--- src/rtl/cla_mul_seq.sv ---
// Sequential 32x32 -> 64 shift-and-add multiplier that borrows the ALU's shared
// carry-lookahead adder through a req/gnt handshake, one adder pass per cycle.
`timescale 1ns/1ps
module cla_mul_seq #(
  parameter int WIDTH = 32
) (
  input  logic             clk,
  input  logic             rst_n,
  input  logic             start,
  input  logic             signed_op,
  input  logic [WIDTH-1:0] a,
  input  logic [WIDTH-1:0] b,
  output logic             busy,
  output logic             done,
  output logic [WIDTH-1:0] product_hi,
  output logic [WIDTH-1:0] product_lo,
  output logic             adder_req,
  input  logic             adder_gnt,
  output logic [WIDTH-1:0] adder_a,
  output logic [WIDTH-1:0] adder_b,
  output logic             adder_cin,
  input  logic [WIDTH-1:0] adder_s,
  input  logic             adder_cout
);

  typedef enum logic [2:0] {
    IDLE   = 3'd0,
    NEG_A  = 3'd1,
    NEG_B  = 3'd2,
    MUL    = 3'd3,
    NEG_LO = 3'd4,
    NEG_HI = 3'd5
  } state_t;

  localparam logic [5:0] LAST_STEP = 6'(WIDTH - 1);

  state_t           state_r;
  state_t           state_n;
  logic [WIDTH-1:0] mcand_r;
  logic [WIDTH-1:0] acc_hi_r;
  logic [WIDTH-1:0] acc_lo_r;
  logic [5:0]       cnt_r;
  logic             neg_res_r;
  logic             ncarry_r;
  logic             busy_r;
  logic             done_r;
  logic [WIDTH-1:0] product_hi_r;
  logic [WIDTH-1:0] product_lo_r;

  logic             accept_s;
  logic             fire_s;
  logic             last_step_s;
  logic             finish_s;
  logic [WIDTH-1:0] mul_hi_s;
  logic [WIDTH-1:0] mul_lo_s;
  logic [WIDTH-1:0] final_hi_s;
  logic [WIDTH-1:0] final_lo_s;

  assign accept_s    = (state_r == IDLE) && start;
  assign fire_s      = (state_r != IDLE) && adder_gnt;
  assign last_step_s = (cnt_r == LAST_STEP);
  assign finish_s    = fire_s && (((state_r == MUL) && last_step_s && !neg_res_r) ||
                                  (state_r == NEG_HI));

  // One shift-add step: the adder carry becomes the new top bit, the sum LSB drops into acc_lo.
  assign mul_hi_s = {adder_cout, adder_s[WIDTH-1:1]};
  assign mul_lo_s = {adder_s[0], acc_lo_r[WIDTH-1:1]};

  assign busy       = busy_r;
  assign adder_req  = busy_r;
  assign done       = done_r;
  assign product_hi = product_hi_r;
  assign product_lo = product_lo_r;

  // State register.
  always_ff @(posedge clk) begin
    if (!rst_n) begin
      state_r <= IDLE;
      busy_r  <= 1'b0;
    end else begin
      state_r <= state_n;
      busy_r  <= (state_n != IDLE);
    end
  end

  // Next-state logic; every non-idle state advances only on a granted cycle.
  always_comb begin
    state_n = state_r;
    case (state_r)
      IDLE: begin
        if (start) begin
          if (signed_op && a[WIDTH-1]) begin
            state_n = NEG_A;
          end else if (signed_op && b[WIDTH-1]) begin
            state_n = NEG_B;
          end else begin
            state_n = MUL;
          end
        end else begin
          state_n = IDLE;
        end
      end
      NEG_A: begin
        // acc_lo still holds the raw multiplier here, so its MSB tells whether b was negative.
        if (adder_gnt) begin
          state_n = acc_lo_r[WIDTH-1] ? NEG_B : MUL;
        end else begin
          state_n = NEG_A;
        end
      end
      NEG_B: begin
        if (adder_gnt) begin
          state_n = MUL;
        end else begin
          state_n = NEG_B;
        end
      end
      MUL: begin
        if (adder_gnt && last_step_s) begin
          state_n = neg_res_r ? NEG_LO : IDLE;
        end else begin
          state_n = MUL;
        end
      end
      NEG_LO: begin
        if (adder_gnt) begin
          state_n = NEG_HI;
        end else begin
          state_n = NEG_LO;
        end
      end
      NEG_HI: begin
        if (adder_gnt) begin
          state_n = IDLE;
        end else begin
          state_n = NEG_HI;
        end
      end
      default: state_n = IDLE;
    endcase
  end

  // Adder operands, driven purely from registered state so stalls keep them stable.
  always_comb begin
    adder_a   = {WIDTH{1'b0}};
    adder_b   = {WIDTH{1'b0}};
    adder_cin = 1'b0;
    case (state_r)
      NEG_A: begin
        adder_a   = ~mcand_r;
        adder_cin = 1'b1;
      end
      NEG_B: begin
        adder_a   = ~acc_lo_r;
        adder_cin = 1'b1;
      end
      MUL: begin
        adder_a = acc_hi_r;
        if (acc_lo_r[0]) begin
          adder_b = mcand_r;
        end else begin
          adder_b = {WIDTH{1'b0}};
        end
      end
      NEG_LO: begin
        adder_a   = ~acc_lo_r;
        adder_cin = 1'b1;
      end
      NEG_HI: begin
        adder_a   = ~acc_hi_r;
        adder_cin = ncarry_r;
      end
      default: begin
        adder_a   = {WIDTH{1'b0}};
        adder_b   = {WIDTH{1'b0}};
        adder_cin = 1'b0;
      end
    endcase
  end

  // Value written to the product registers on the finishing edge.
  always_comb begin
    final_hi_s = mul_hi_s;
    final_lo_s = mul_lo_s;
    if (state_r == NEG_HI) begin
      final_hi_s = adder_s;
      final_lo_s = acc_lo_r;
    end else begin
      final_hi_s = mul_hi_s;
      final_lo_s = mul_lo_s;
    end
  end

  // Datapath registers and result outputs.
  always_ff @(posedge clk) begin
    if (!rst_n) begin
      mcand_r      <= {WIDTH{1'b0}};
      acc_hi_r     <= {WIDTH{1'b0}};
      acc_lo_r     <= {WIDTH{1'b0}};
      cnt_r        <= 6'd0;
      neg_res_r    <= 1'b0;
      ncarry_r     <= 1'b0;
      done_r       <= 1'b0;
      product_hi_r <= {WIDTH{1'b0}};
      product_lo_r <= {WIDTH{1'b0}};
    end else begin
      done_r <= finish_s;
      if (accept_s) begin
        mcand_r   <= a;
        acc_lo_r  <= b;
        acc_hi_r  <= {WIDTH{1'b0}};
        cnt_r     <= 6'd0;
        neg_res_r <= signed_op & (a[WIDTH-1] ^ b[WIDTH-1]);
        ncarry_r  <= 1'b0;
      end else if (fire_s) begin
        case (state_r)
          NEG_A:  mcand_r <= adder_s;
          NEG_B:  acc_lo_r <= adder_s;
          MUL: begin
            acc_hi_r <= mul_hi_s;
            acc_lo_r <= mul_lo_s;
            cnt_r    <= cnt_r + 6'd1;
          end
          NEG_LO: begin
            acc_lo_r <= adder_s;
            ncarry_r <= adder_cout;
          end
          NEG_HI: acc_hi_r <= adder_s;
          default: begin
            mcand_r <= mcand_r;
          end
        endcase
      end else begin
        mcand_r <= mcand_r;
      end
      if (finish_s) begin
        product_hi_r <= final_hi_s;
        product_lo_r <= final_lo_s;
      end else begin
        product_hi_r <= product_hi_r;
        product_lo_r <= product_lo_r;
      end
    end
  end

endmodule
--- config.mk ---
export PLATFORM = ihp-sg13g2
export DESIGN_NAME = cla_mul_seq
export DESIGN_NICKNAME = d
export VERILOG_FILES = /design/src/rtl/cla_mul_seq.sv
export SDC_FILE = /design/constraint.sdc
export NUM_CORES = 1
export LEC_CHECK = 0
export BUFFER_PORTS_ARGS = -buffer_cell sg13g2_buf_2
export CAP_MARGIN = 10
export CORE_MARGIN = 25
export CORE_UTILIZATION = 54
export CTS_BUF_LIST = sg13g2_buf_4 sg13g2_buf_8 sg13g2_buf_16
export DETAILED_ROUTE_END_ITERATION = 8
export PLACE_DENSITY = 0.85
export SLEW_MARGIN = 20
export SYNTH_ARGS = -nofsm -noshare
export SYNTH_HDL_FRONTEND = slang
export SYNTH_SLANG_ARGS = --single-unit
--- constraint.sdc ---
create_clock -name clk -period 1.6 [get_ports clk]
set_clock_uncertainty 0.1 [all_clocks]
set_input_delay 0.08 -clock clk [delete_from_list [all_inputs] [get_ports clk]]
set_output_delay 0.08 -clock clk [all_outputs]
set_load 0.03 [all_outputs]
--- ihp-sg13g2_excerpts/config.mk ---
# From ihp-sg13g2/config.mk (excerpt)
# The design's config.mk overrides what is set with ?=.
export DONT_USE_CELLS += \
sg13g2_lgcp_1 \
sg13g2_sighold \
sg13g2_slgcp_1 \
sg13g2_dfrbp_2
export CORE_MARGIN ?= 17.5
export PLACE_DENSITY ?= 0.65
export MIN_ROUTING_LAYER    ?= Metal2
export MAX_ROUTING_LAYER    ?= Metal5
--- ihp-sg13g2_excerpts/tech.lef ---
# From ihp-sg13g2/lef/sg13g2_tech.lef (excerpt)
LAYER Metal2
  TYPE ROUTING ;
  DIRECTION VERTICAL ;
  PITCH 0.48 ;
  WIDTH 0.20 ;
END Metal2
LAYER Metal3
  TYPE ROUTING ;
  DIRECTION HORIZONTAL ;
  PITCH 0.42 ;
  WIDTH 0.20 ;
END Metal3
LAYER Metal4
  TYPE ROUTING ;
  DIRECTION VERTICAL ;
  PITCH 0.48 ;
  WIDTH 0.20 ;
END Metal4
LAYER Metal5
  TYPE ROUTING ;
  DIRECTION HORIZONTAL ;
  PITCH 0.42 ;
  WIDTH 0.20 ;
END Metal5
# From ihp-sg13g2/lef/sg13g2_stdcell.lef (excerpt)
SITE CoreSite
  CLASS CORE ;
  SIZE 0.48 BY 3.78 ;
END CoreSite
--- ihp-sg13g2_excerpts/setRC.tcl ---
# From ihp-sg13g2/setRC.tcl (excerpt)
# Resistance in kohm and capacitance in pF, per um of wire. Final timing uses extracted values instead.
set_layer_rc -layer Metal2 -resistance 2.53519E-03 -capacitance 1.69121E-04
set_layer_rc -layer Metal3 -resistance 1.54329E-03 -capacitance 1.82832E-04
set_layer_rc -layer Metal4 -resistance 6.31424E-04 -capacitance 1.66454E-04
set_layer_rc -layer Metal5 -resistance 6.84051E-04 -capacitance 8.57431E-05
set_wire_rc -signal -resistance 2.07259E-03 -capacitance 1.73072E-04
set_wire_rc -clock -resistance 2.48603E-03 -capacitance 1.44812E-04
--- ihp-sg13g2_excerpts/cells.lib ---
/* Parts of the Liberty data used for synthesis and timing (excerpt, values as in the source). It
   holds, for a selection of cell families, the type with the most instances after synthesis. It
   also covers part of the worst setup path after layout. Some of that path's arcs have their delay
   table, with only the index points near the path's slews and loads. Where several tables fit an
   arc's edges, the slowest sets its delay; tables that set no delay on this path are left out.
   Everything else is left out. */
/* ihp-sg13g2/lib/sg13g2_stdcell_typ_1p20V_25C.lib */
library (sg13g2_stdcell_typ_1p20V_25C) {
  delay_model : table_lookup;
  capacitive_load_unit (1,pf);
  leakage_power_unit : "1pW";
  time_unit : "1ns";
  voltage_unit : "1V";
  nom_temperature : 25;
  nom_voltage : 1.2;
  operating_conditions (sg13g2_stdcell_typ_1p20V_25C) {
    process : 1;
    temperature : 25;
    voltage : 1.2;
  }
  lu_table_template (TIMING_DELAY_7x7ds1) {
    variable_1 : input_net_transition;
    variable_2 : total_output_net_capacitance;
  }
  cell (sg13g2_a21oi_1) {
    area : 9.072;
    cell_leakage_power : 114.477;
    pin (Y) {
      direction : "output";
      function : "!((A1*A2)+B1)";
      max_capacitance : 0.3;
    }
    pin (A1) {
      direction : "input";
      capacitance : 0.00301392;
      rise_capacitance : 0.00298592;
      fall_capacitance : 0.00304192;
    }
    pin (A2) {
      direction : "input";
      capacitance : 0.00304949;
      rise_capacitance : 0.00309582;
      fall_capacitance : 0.00300316;
    }
    pin (B1) {
      direction : "input";
      capacitance : 0.00287829;
      rise_capacitance : 0.0029488;
      fall_capacitance : 0.00280779;
    }
  }
  cell (sg13g2_buf_8) {
    area : 23.5872;
    pin (X) {
      direction : "output";
      function : "A";
      max_capacitance : 2.4;
      timing () {
        related_pin : "A";
        timing_sense : positive_unate;
        timing_type : combinational;
        cell_rise (TIMING_DELAY_7x7ds1) {
          index_1 ("0.0186, 0.0966, 0.174");
          index_2 ("0.001, 0.1872");
          values ( \
            "0.0558704, 0.128711", \
            "0.0936785, 0.167695", \
            "0.118276, 0.194256" \
          );
        }
      }
    }
    pin (A) {
      direction : "input";
      capacitance : 0.00856578;
      rise_capacitance : 0.00870885;
      fall_capacitance : 0.00842272;
    }
  }
  cell (sg13g2_dfrbpq_1) {
    area : 48.9888;
    cell_leakage_power : 510.516;
    pin (Q) {
      direction : "output";
      function : "IQ";
      max_capacitance : 0.3;
    }
    pin (CLK) {
      direction : "input";
      capacitance : 0.00276968;
      rise_capacitance : 0.00296935;
      fall_capacitance : 0.00253673;
    }
    pin (D) {
      direction : "input";
      capacitance : 0.00141962;
      rise_capacitance : 0.00140953;
      fall_capacitance : 0.00142972;
    }
    pin (RESET_B) {
      direction : "input";
      capacitance : 0.00508666;
      rise_capacitance : 0.00509659;
      fall_capacitance : 0.00507838;
    }
    ff (IQ,IQN) {
      clear : "RESET_B'";
      clocked_on : "CLK";
      next_state : "D";
    }
  }
  cell (sg13g2_dfrbpq_2) {
    area : 50.8032;
    pin (Q) {
      direction : "output";
      function : "IQ";
      max_capacitance : 0.6;
      timing () {
        related_pin : "CLK";
        timing_sense : non_unate;
        timing_type : rising_edge;
        cell_rise (TIMING_DELAY_7x7ds1) {
          index_1 ("0.0186, 0.0966, 0.174");
          index_2 ("0.001, 0.0468, 0.078");
          values ( \
            "0.167479, 0.239245, 0.282804", \
            "0.205028, 0.276785, 0.320311", \
            "0.230715, 0.302456, 0.345941" \
          );
        }
      }
    }
    pin (CLK) {
      direction : "input";
      capacitance : 0.00277906;
      rise_capacitance : 0.00297907;
      fall_capacitance : 0.00254571;
    }
    pin (D) {
      direction : "input";
      capacitance : 0.00142328;
      rise_capacitance : 0.00141333;
      fall_capacitance : 0.00143324;
    }
    pin (RESET_B) {
      direction : "input";
      capacitance : 0.00513072;
      rise_capacitance : 0.00514108;
      fall_capacitance : 0.00512209;
    }
    ff (IQ,IQN) {
      clear : "RESET_B'";
      clocked_on : "CLK";
      next_state : "D";
    }
  }
  cell (sg13g2_nor2b_1) {
    area : 9.072;
    pin (Y) {
      direction : "output";
      function : "!(A+!B_N)";
      max_capacitance : 0.3;
      timing () {
        related_pin : "A";
        timing_sense : negative_unate;
        timing_type : combinational;
        cell_fall (TIMING_DELAY_7x7ds1) {
          index_1 ("0.0186, 0.0966");
          index_2 ("0.001, 0.0234");
          values ( \
            "0.0218649, 0.0737125", \
            "0.0430792, 0.119788" \
          );
        }
      }
    }
    pin (A) {
      direction : "input";
      capacitance : 0.00292348;
      rise_capacitance : 0.00299738;
      fall_capacitance : 0.00284958;
    }
    pin (B_N) {
      direction : "input";
      capacitance : 0.00226593;
      rise_capacitance : 0.00229613;
      fall_capacitance : 0.00223574;
    }
  }
  cell (sg13g2_o21ai_1) {
    area : 9.072;
    cell_leakage_power : 126.64;
    pin (Y) {
      direction : "output";
      function : "!((A1+A2)*B1)";
      max_capacitance : 0.3;
      timing () {
        related_pin : "B1";
        timing_sense : negative_unate;
        timing_type : combinational;
        when : "(!A1 * A2)";
        cell_rise (TIMING_DELAY_7x7ds1) {
          index_1 ("0.0186, 0.0966");
          index_2 ("0.001, 0.0234, 0.039");
          values ( \
            "0.0262113, 0.103863, 0.156151", \
            "0.049992, 0.147256, 0.200681" \
          );
        }
      }
    }
    pin (A1) {
      direction : "input";
      capacitance : 0.00337155;
      rise_capacitance : 0.00346418;
      fall_capacitance : 0.00327892;
    }
    pin (A2) {
      direction : "input";
      capacitance : 0.0033406;
      rise_capacitance : 0.00352754;
      fall_capacitance : 0.00315366;
    }
    pin (B1) {
      direction : "input";
      capacitance : 0.00320963;
      rise_capacitance : 0.00329962;
      fall_capacitance : 0.00311964;
    }
  }
}
# --- After elaboration in Yosys (flattened, before gate mapping) ---
# Cells that the tools add are included.
totals:
  word_cells: 73
  ram_bits: 0
  register_bits: 173
  mem_count: 0
  in_bits: 102
  out_inout_bits: 132
  latchBits: 0
  rom_bits: 0
classes:
  bitwise: 6
  div_mod_pow: 0
  shifts: 0
  n_mul: 0
  n_reduce_logical: 25
  eq_ne: 6
  magnitude_cmp: 0
  add_sub_neg: 1
  mux: 24
op_table:
  columns: ["cell", "n"]
  rows:
  - ["$mux 32", 9]
  - ["$pmux 32 s2", 2]
  - ["$pmux 32 s4", 1]
  - ["$not 32->32", 3]
  - ["$pmux 3 s6", 1]
  - ["$mux 3", 4]
  - ["$reduce_and 2->1", 5]
  - ["$reduce_bool 3->1", 3]
  - ["$logic_and 1x1->1", 8]
  - ["$add 6x1->6 const B", 1]
  - ["$eq 3x2->1 const B", 2]
  - ["$eq 3x3->1 const B", 2]
  - ["$eq 6x5->1 const B", 1]
  - ["$reduce_bool 2->1", 3]
  - ["$mux 1", 4]
  - ["$mux 2", 2]
  - ["$reduce_or 2->1", 2]
  - ["$eq 3x1->1 const B", 1]
  - ["$logic_not 3->1", 1]
  - ["$reduce_or 3->1", 1]
  - ["$pmux 1 s2", 1]
  - ["$and 1x1->1", 1]
  - ["$logic_not 1->1", 1]
  - ["$logic_or 1x1->1", 1]
  - ["2 further kinds", 2]

# --- Depth between registers and ports, before layout ---
depth:
  ltp_word: 6
  ltp_mapped: 9
  ltp_nobuf: 5

# --- Least setup slack after synthesis ---
# No wires, ideal clock.
synth_timing:
  kind: "register to register"
  from: "reg state_r[2]"
  to: "reg product_hi_r[11] (netlist: product_hi[11])"
  synth_period_minus_slack_ns: 1.293
  stages_incl_launch_ff: 10
  t_required_ns: 1.378
  setup_slack_ns: 0.307
  n_path_buf: 5
  arrival_time_ns: 1.071
  setup_time_ns: 0.122
  path_cell_list: "dfrbpq_1 > buf_8 > nand2b_1 > buf_4 > or4_1 > a21o_1 > buf_4 > buf_8 > buf_8 > a21oi_2"
synth_via:
  elab_chain_cells: 5
  elab_cells_between_ends: 9
  cone_classes: "2 x eq/ne; 1 x mux; 6 x reduce/logical"
synth_rtl:
  columns: ["item", "line_no", "source"]
  rows:
  - ["from (decl)", "37", "state_t state_r;"]
  - ["from (signal assigned)", "81", "state_r <= state_n;"]
  - ["$eq 3x2->1", "62", "assign finish_s = fire_s && (((state_r == MUL) && last_step_s && !neg_res_r) ||"]
  - ["$logic_and 1x1->1 (2 in a row)", "62", null]
  - ["$logic_or 1x1->1", "62", null]
  - ["$logic_and 1x1->1", "62", null]
  - ["to (signal assigned)", "204", "product_hi_r <= {WIDTH{1'b0}};"]
  - ["to (signal assigned)", "237", "product_hi_r <= final_hi_s;"]
  - ["to (signal assigned)", "240", "product_hi_r <= product_hi_r;"]
  - ["to (decl)", "47", "logic [WIDTH-1:0] product_hi_r;"]
# Several ways; a longest one is shown, not always the timed one.
# A chain may end at the register's enable or synchronous reset.

# --- Worst setup path in the final report ---
layout_timing:
  from: "reg state_r[2]"
  to: "out adder_a[7]"
layout_via:
  elab_chain_cells: 3
  elab_cells_between_ends: 7
  cone_classes: "5 x eq/ne; 1 x mux; 1 x reduce/logical"
layout_rtl:
  columns: ["item", "line_no", "source"]
  rows:
  - ["$eq 3x3->1 / $eq 3x2->1 (equally long branches)", "148", "case (state_r)"]
  - ["$reduce_or 2->1 (no source line)", null, null]
  - ["$pmux 32 s4 (*)", "148", null]
  - ["to (decl)", "19", "output logic [WIDTH-1:0] adder_a,"]
# Mark *: on every way between the ends. The rest lies on a longest branch, timed or not.

# --- Cells and area after synthesis, for the excerpt's cell types ---
synth_cell_usage:
  columns: ["lib_cell", "n", "total_area_um2"]
  rows:
  - ["a21oi_1", 182, 1651.1]
  - ["dfrbpq_1", 173, 8475.1]
  - ["o21ai_1", 131, 1188.4]
  - ["nor2b_1", 33, 299.4]
  - ["buf_8", 9, 212.3]
  - ["types not in the excerpt (28)", 667, 6637.6]
  - ["all cells", 1195, 18463.9]

# --- Cell delays on the worst setup path of the routed design ---
# Extracted parasitics: loads include the wires, and delays are computed at the effective capacitance, not at the whole load.
layout_path_start:
  kind: "register to output"
  launch_clock_arrival_ns: 0.3781
layout_path_arcs:
  columns: ["lib_cell", "pins", "edges", "wire_delay_in_ns", "in_slew_ns", "fanout", "output_load_pF", "arc_delay_ns", "out_arrival_ns"]
  rows:
  - ["dfrbpq_2", "CLK -> Q", "rise -> rise", 0.0000, 0.0331, 7, 0.0420, 0.2380, 0.6162]
  - ["buf_8", "A -> X", "rise -> rise", 0.0010, 0.0951, 1, 0.0101, 0.0966, 0.7138]
  - ["buf_8", "A -> X", "rise -> rise", 0.0001, 0.0224, 6, 0.0566, 0.0788, 0.7926]
  - ["buf_16", "A -> X", "rise -> rise", 0.0013, 0.0401, 8, 0.0517, 0.0763, 0.8702]
  - ["buf_8", "A -> X", "rise -> rise", 0.0008, 0.0270, 8, 0.0453, 0.0770, 0.9479]
  - ["nor2b_1", "A -> Y", "rise -> fall", 0.0001, 0.0348, 1, 0.0057, 0.0383, 0.9863]
  - ["nor3_1", "C -> Y", "fall -> rise", 0.0001, 0.0324, 1, 0.0090, 0.1316, 1.1179]
  - ["a21oi_1", "B1 -> Y", "rise -> fall", 0.0002, 0.1573, 1, 0.0103, 0.0923, 1.2103]
  - ["nand2b_1", "A_N -> Y", "fall -> fall", 0.0002, 0.0867, 1, 0.0073, 0.1177, 1.3282]
  - ["o21ai_1", "B1 -> Y", "fall -> rise", 0.0001, 0.0776, 1, 0.0075, 0.0711, 1.3994]
  - ["buf_4", "A -> X", "rise -> rise", 0.0001, 0.1104, 1, 0.0396, 0.1493, 1.5488]
layout_path_end:
  arrival_time_ns: 1.5502
  t_required_ns: 1.4200
  setup_slack_ns: -0.1302

==> impl_metrics.prom <==
# TYPE chip_impl_metric gauge
chip_impl_info{name="hp-class",value="reg -> reg"} 1
chip_impl_metric{name="post-synth-top-area-fraction",unit="%"} 45.9
chip_impl_metric{name="first_global_vias",unit=""} 11186
chip_impl_metric{name="postSynthCellCount",unit=""} 1195
chip_impl_metric{name="netSwitchingPower",unit="mW"} 3.15
chip_impl_metric{name="die_width",unit="µm"} 235
chip_impl_info{name="cts_root_buf",value="sg13g2_buf_8"} 1
chip_impl_metric{name="slack_of_the_worst_reg_to_reg_path",unit="ps"} -30
chip_impl_metric{name="wl_per_cell",unit="µm"} 33.0
chip_impl_metric{name="combinational_cell_fraction_of_total_power",unit="%"} 18.5
chip_impl_metric{name="clock_sink_count",unit=""} 173
chip_impl_metric{name="yosysUniqueCellTypes",unit=""} 33
chip_impl_metric{name="dr_total_vias",unit=""} 11810
chip_impl_metric{name="max_slew_margin",unit="%"} 90.5
chip_impl_metric{name="synth.yosys.warnings",unit=""} 1
chip_impl_info{name="post-synth-top-count-cell",value="sg13g2_a21oi_1"} 1
chip_impl_metric{name="antenna-diode-count",unit=""} 0
chip_impl_metric{name="maxClockFrequency",unit="MHz"} 578
chip_impl_metric{name="tapCellCount",unit=""} 0
chip_impl_metric{name="drive_gt1_share",unit="%"} 23.8
chip_impl_info{name="worst_hold_path.endpoint",value="product_lo[0]"} 1
chip_impl_metric{name="ctsHtreeMaxLevel",unit=""} 5
chip_impl_metric{name="area_growth",unit="%"} 44.1
chip_impl_metric{name="seq_area_frac_synth",unit="%"} 45.9
chip_impl_metric{name="syn_area",unit="mm²"} 0.0185
chip_impl_metric{name="gp_congestion",unit=""} 0.560
chip_impl_metric{name="syn_area_per_cell",unit="µm²"} 15.5
chip_impl_metric{name="power.density",unit="mW/mm²"} 504
chip_impl_metric{name="drc",unit=""} 0
chip_impl_metric{name="whs_path_depth",unit=""} 2
chip_impl_info{name="cp-start-kind",value="flip-flop"} 1
chip_impl_metric{name="critical_path_required",unit="ps"} 1420
chip_impl_metric{name="fanout_violations",unit=""} 1
chip_impl_metric{name="tritoncts.num_buffers",unit=""} 49
chip_impl_metric{name="global_route_wire_length_before_repair",unit="µm"} 84400
chip_impl_metric{name="fillerInstances",unit=""} 1178
chip_impl_metric{name="cellInternalPower",unit="mW"} 10.2
chip_impl_info{name="endpoint_kind",value="output pin"} 1
chip_impl_metric{name="switching_share",unit="%"} 23.5
chip_impl_info{name="hold_path_startpoint",value="product_lo[0]"} 1
chip_impl_info{name="timing.rr.end",value="acc_hi_r[8]"} 1
chip_impl_metric{name="top_level_ports",unit=""} 234
chip_impl_metric{name="clk_pin_slew_worst_paths",unit="ps"} 30
chip_impl_info{name="ys_top_cells_by_count",value="sg13g2_a21oi_1 (182), sg13g2_dfrbpq_1 (173), sg13g2_o21ai_1 (131)"} 1
chip_impl_metric{name="num_rows",unit=""} 48
chip_impl_metric{name="drtPass1Iterations",unit=""} 7
chip_impl_info{name="outcome",value="complete, but fails checks"} 1
chip_impl_info{name="timing.setup.critical_path_class",value="reg -> out"} 1
chip_impl_metric{name="drv_slew",unit=""} 0
chip_impl_metric{name="cap_violations",unit=""} 0
chip_impl_metric{name="detail_route.vias_per_cell",unit=""} 6.39
chip_impl_info{name="synthTopCellsByArea",value="sg13g2_dfrbpq_1 (46%), sg13g2_mux2_1 (9.5%), sg13g2_a21oi_1 (8.9%)"} 1
chip_impl_metric{name="leakage",unit="nW"} 698
chip_impl_metric{name="worst-endpoint-arrival",unit="ps"} 1550
chip_impl_metric{name="worst-r2r-cell-count",unit=""} 8
chip_impl_metric{name="timing.final.crit_period",unit="ps"} 1730
chip_impl_metric{name="seqPwrFrac",unit="%"} 47.6
chip_impl_metric{name="port_buffers",unit=""} 233
chip_impl_metric{name="dieArea",unit="mm²"} 0.0552
chip_impl_metric{name="initial_utilization",unit="%"} 55.2
chip_impl_metric{name="dpl_cell_area",unit="mm²"} 0.0220
chip_impl_metric{name="min_period_over_period",unit="%"} 108
chip_impl_metric{name="hold_viol",unit=""} 0
chip_impl_metric{name="std_cell_core_area",unit="mm²"} 0.0334
chip_impl_metric{name="grt_start_max_net_pins",unit=""} 17
chip_impl_metric{name="wirelength_routed",unit="µm"} 61000
chip_impl_metric{name="grt_use_total",unit="%"} 13.5
chip_impl_info{name="yosysTopAreaCell",value="sg13g2_dfrbpq_1"} 1
chip_impl_metric{name="detailed_place_hpwl",unit="µm"} 40100
chip_impl_info{name="cts_tree",value="built"} 1
chip_impl_metric{name="power.ir.vdd_worst",unit="V"} 0.0135
chip_impl_metric{name="antenna_found_initial",unit=""} 0
chip_impl_info{name="failed_checks",value="max-fanout violations, negative setup slack"} 1
chip_impl_metric{name="worst_hold_slack_across_all_endpoints",unit="ps"} 183
chip_impl_metric{name="fin_nets",unit=""} 1938
chip_impl_metric{name="synth_seq_cells",unit=""} 173
chip_impl_info{name="top_ff_cell_synth",value="sg13g2_dfrbpq_1"} 1
chip_impl_info{name="rr_startpoint",value="state_r[2]"} 1
chip_impl_metric{name="drt_iter0_drc",unit=""} 1101
chip_impl_metric{name="final-setup-viol-count",unit=""} 40
chip_impl_metric{name="clk-insertion-delay-late",unit="ps"} 380
chip_impl_metric{name="clkPwrFrac",unit="%"} 33.9
chip_impl_metric{name="crit_fanout",unit=""} 8
chip_impl_metric{name="max-clock-path-buffers",unit=""} 3
chip_impl_info{name="rsz0062_at_grt",value="true"} 1
chip_impl_metric{name="final_area",unit="mm²"} 0.0266
chip_impl_metric{name="die_h",unit="µm"} 235
chip_impl_metric{name="globalRoute.totalOverflow",unit=""} 0
chip_impl_metric{name="worst_slack",unit="ps"} -130
chip_impl_metric{name="tightest_slew",unit="ps"} 238
chip_impl_metric{name="detail-route-antenna-nets",unit=""} 0
[registers in the layout, summed over array words and instances (netlist names)]
register    flops
mcand_r        32
acc_lo_r       32
ncarry_r        1
done            1
adder_req       1
state_r         3
neg_res_r       1
acc_hi_r       32
product_lo     32
product_hi     32
cnt_r           6
[through the flow]
step           util [%]  cells  TNS [ps]  worst slack [ps]  total power, mW
6_report           79.5   1847     -1540              -130             13.4
5_1_grt            79.5   1847     -8070              -200             13.7
3_3_place_gp       65.8   1651         0               106             8.30
2_1_floorplan         -   1367         0               307             7.63
3_5_place_dp       65.8   1651         0              67.5             8.36
4_1_cts            77.0   1834     -1040             -54.0             13.1
[logic make-up after synthesis]
group	after synthesis	share of synthesized area (%)
buf+inv	171	7.92
mux	97	9.53
other cells	1	0.0393
flops	173	45.9
xor+xnor	7	0.550
compound gates	361	18.5
simple gates	385	17.6
[layout make-up]
type,instances,area (µm²),share of cell area (%)
flip-flops and latches,173,8480,31.9
clock buffers,49,1500,5.65
repair buffers,527,6320,23.8
multi-input cells,850,8630,32.4
inverters,62,339,1.28
clock inverters,13,70.8,0.266
tie cells,173,1260,4.72
[metal layers]
| layer | vias up | wire length, µm | GRT usage, % |
|---|---|---|---|
| Metal2 | 5527 | 28800 | 33.9 |
| Metal5 | - | 175 | 0 |
| Metal4 | 28 | 7940 | 2.81 |
| Metal1 | 5328 | - | - |
| Metal3 | 927 | 24200 | 19.2 |
[placed cells by master (no fill, tap or decap), drive strengths merged, types with 2 or more instances in the layout]
cell type    instances
a21o                 2
a21oi              192
a221oi               3
a22oi               33
and2                69
and3                 3
buf                475
dfrbpq             173
dlygate4sd3        101
inv                 75
mux2                97
nand2               74
nand2b              34
nand3                3
nand4                2
nor2                89
nor2b               35
nor3                72
o21ai              131
tiehi              173
xnor2                3
xor2                 4
[repair_timing]
item,CTS,global route
endpoints found under the hold margin,138,1
pin swaps,12,22
cloned,0,0
setup endpoints to repair,65,180
setup buffers,21,15
gates resized for setup,80,126
hold buffers,100,1
[power groups by stage]
stage	registers, mW	logic, mW	clock network (mW)
global placement	6.40	1.90	0
floorplan	6.33	1.30	0
CTS	6.36	2.24	4.47
detailed placement	6.41	1.95	0
finish	6.38	2.48	4.54
global route	6.39	2.64	4.72
[critical path: stages, from the launching register on]
cell and delay (ps):
sg13g2_dfrbpq_2 240, sg13g2_buf_8 100, sg13g2_buf_8 80, sg13g2_buf_16 80
sg13g2_buf_8 80, sg13g2_nor2b_1 40, sg13g2_nor3_1 130, sg13g2_a21oi_1 90
sg13g2_nand2b_1 120, sg13g2_o21ai_1 70, sg13g2_buf_4 150
[worst max-delay path by stage]
stage,end,startpoint,cells past startpoint
final,adder_a[7],state_r[2],10
after global routing,adder_a[7],state_r[2],10
after CTS,adder_a[1],state_r[2],7
after detailed placement,acc_lo_r[29],state_r[2],8
after global placement,adder_b[14],state_r[2],6
after floorplan,product_hi[11],state_r[2],9
(Power assumes the default switching activity.)
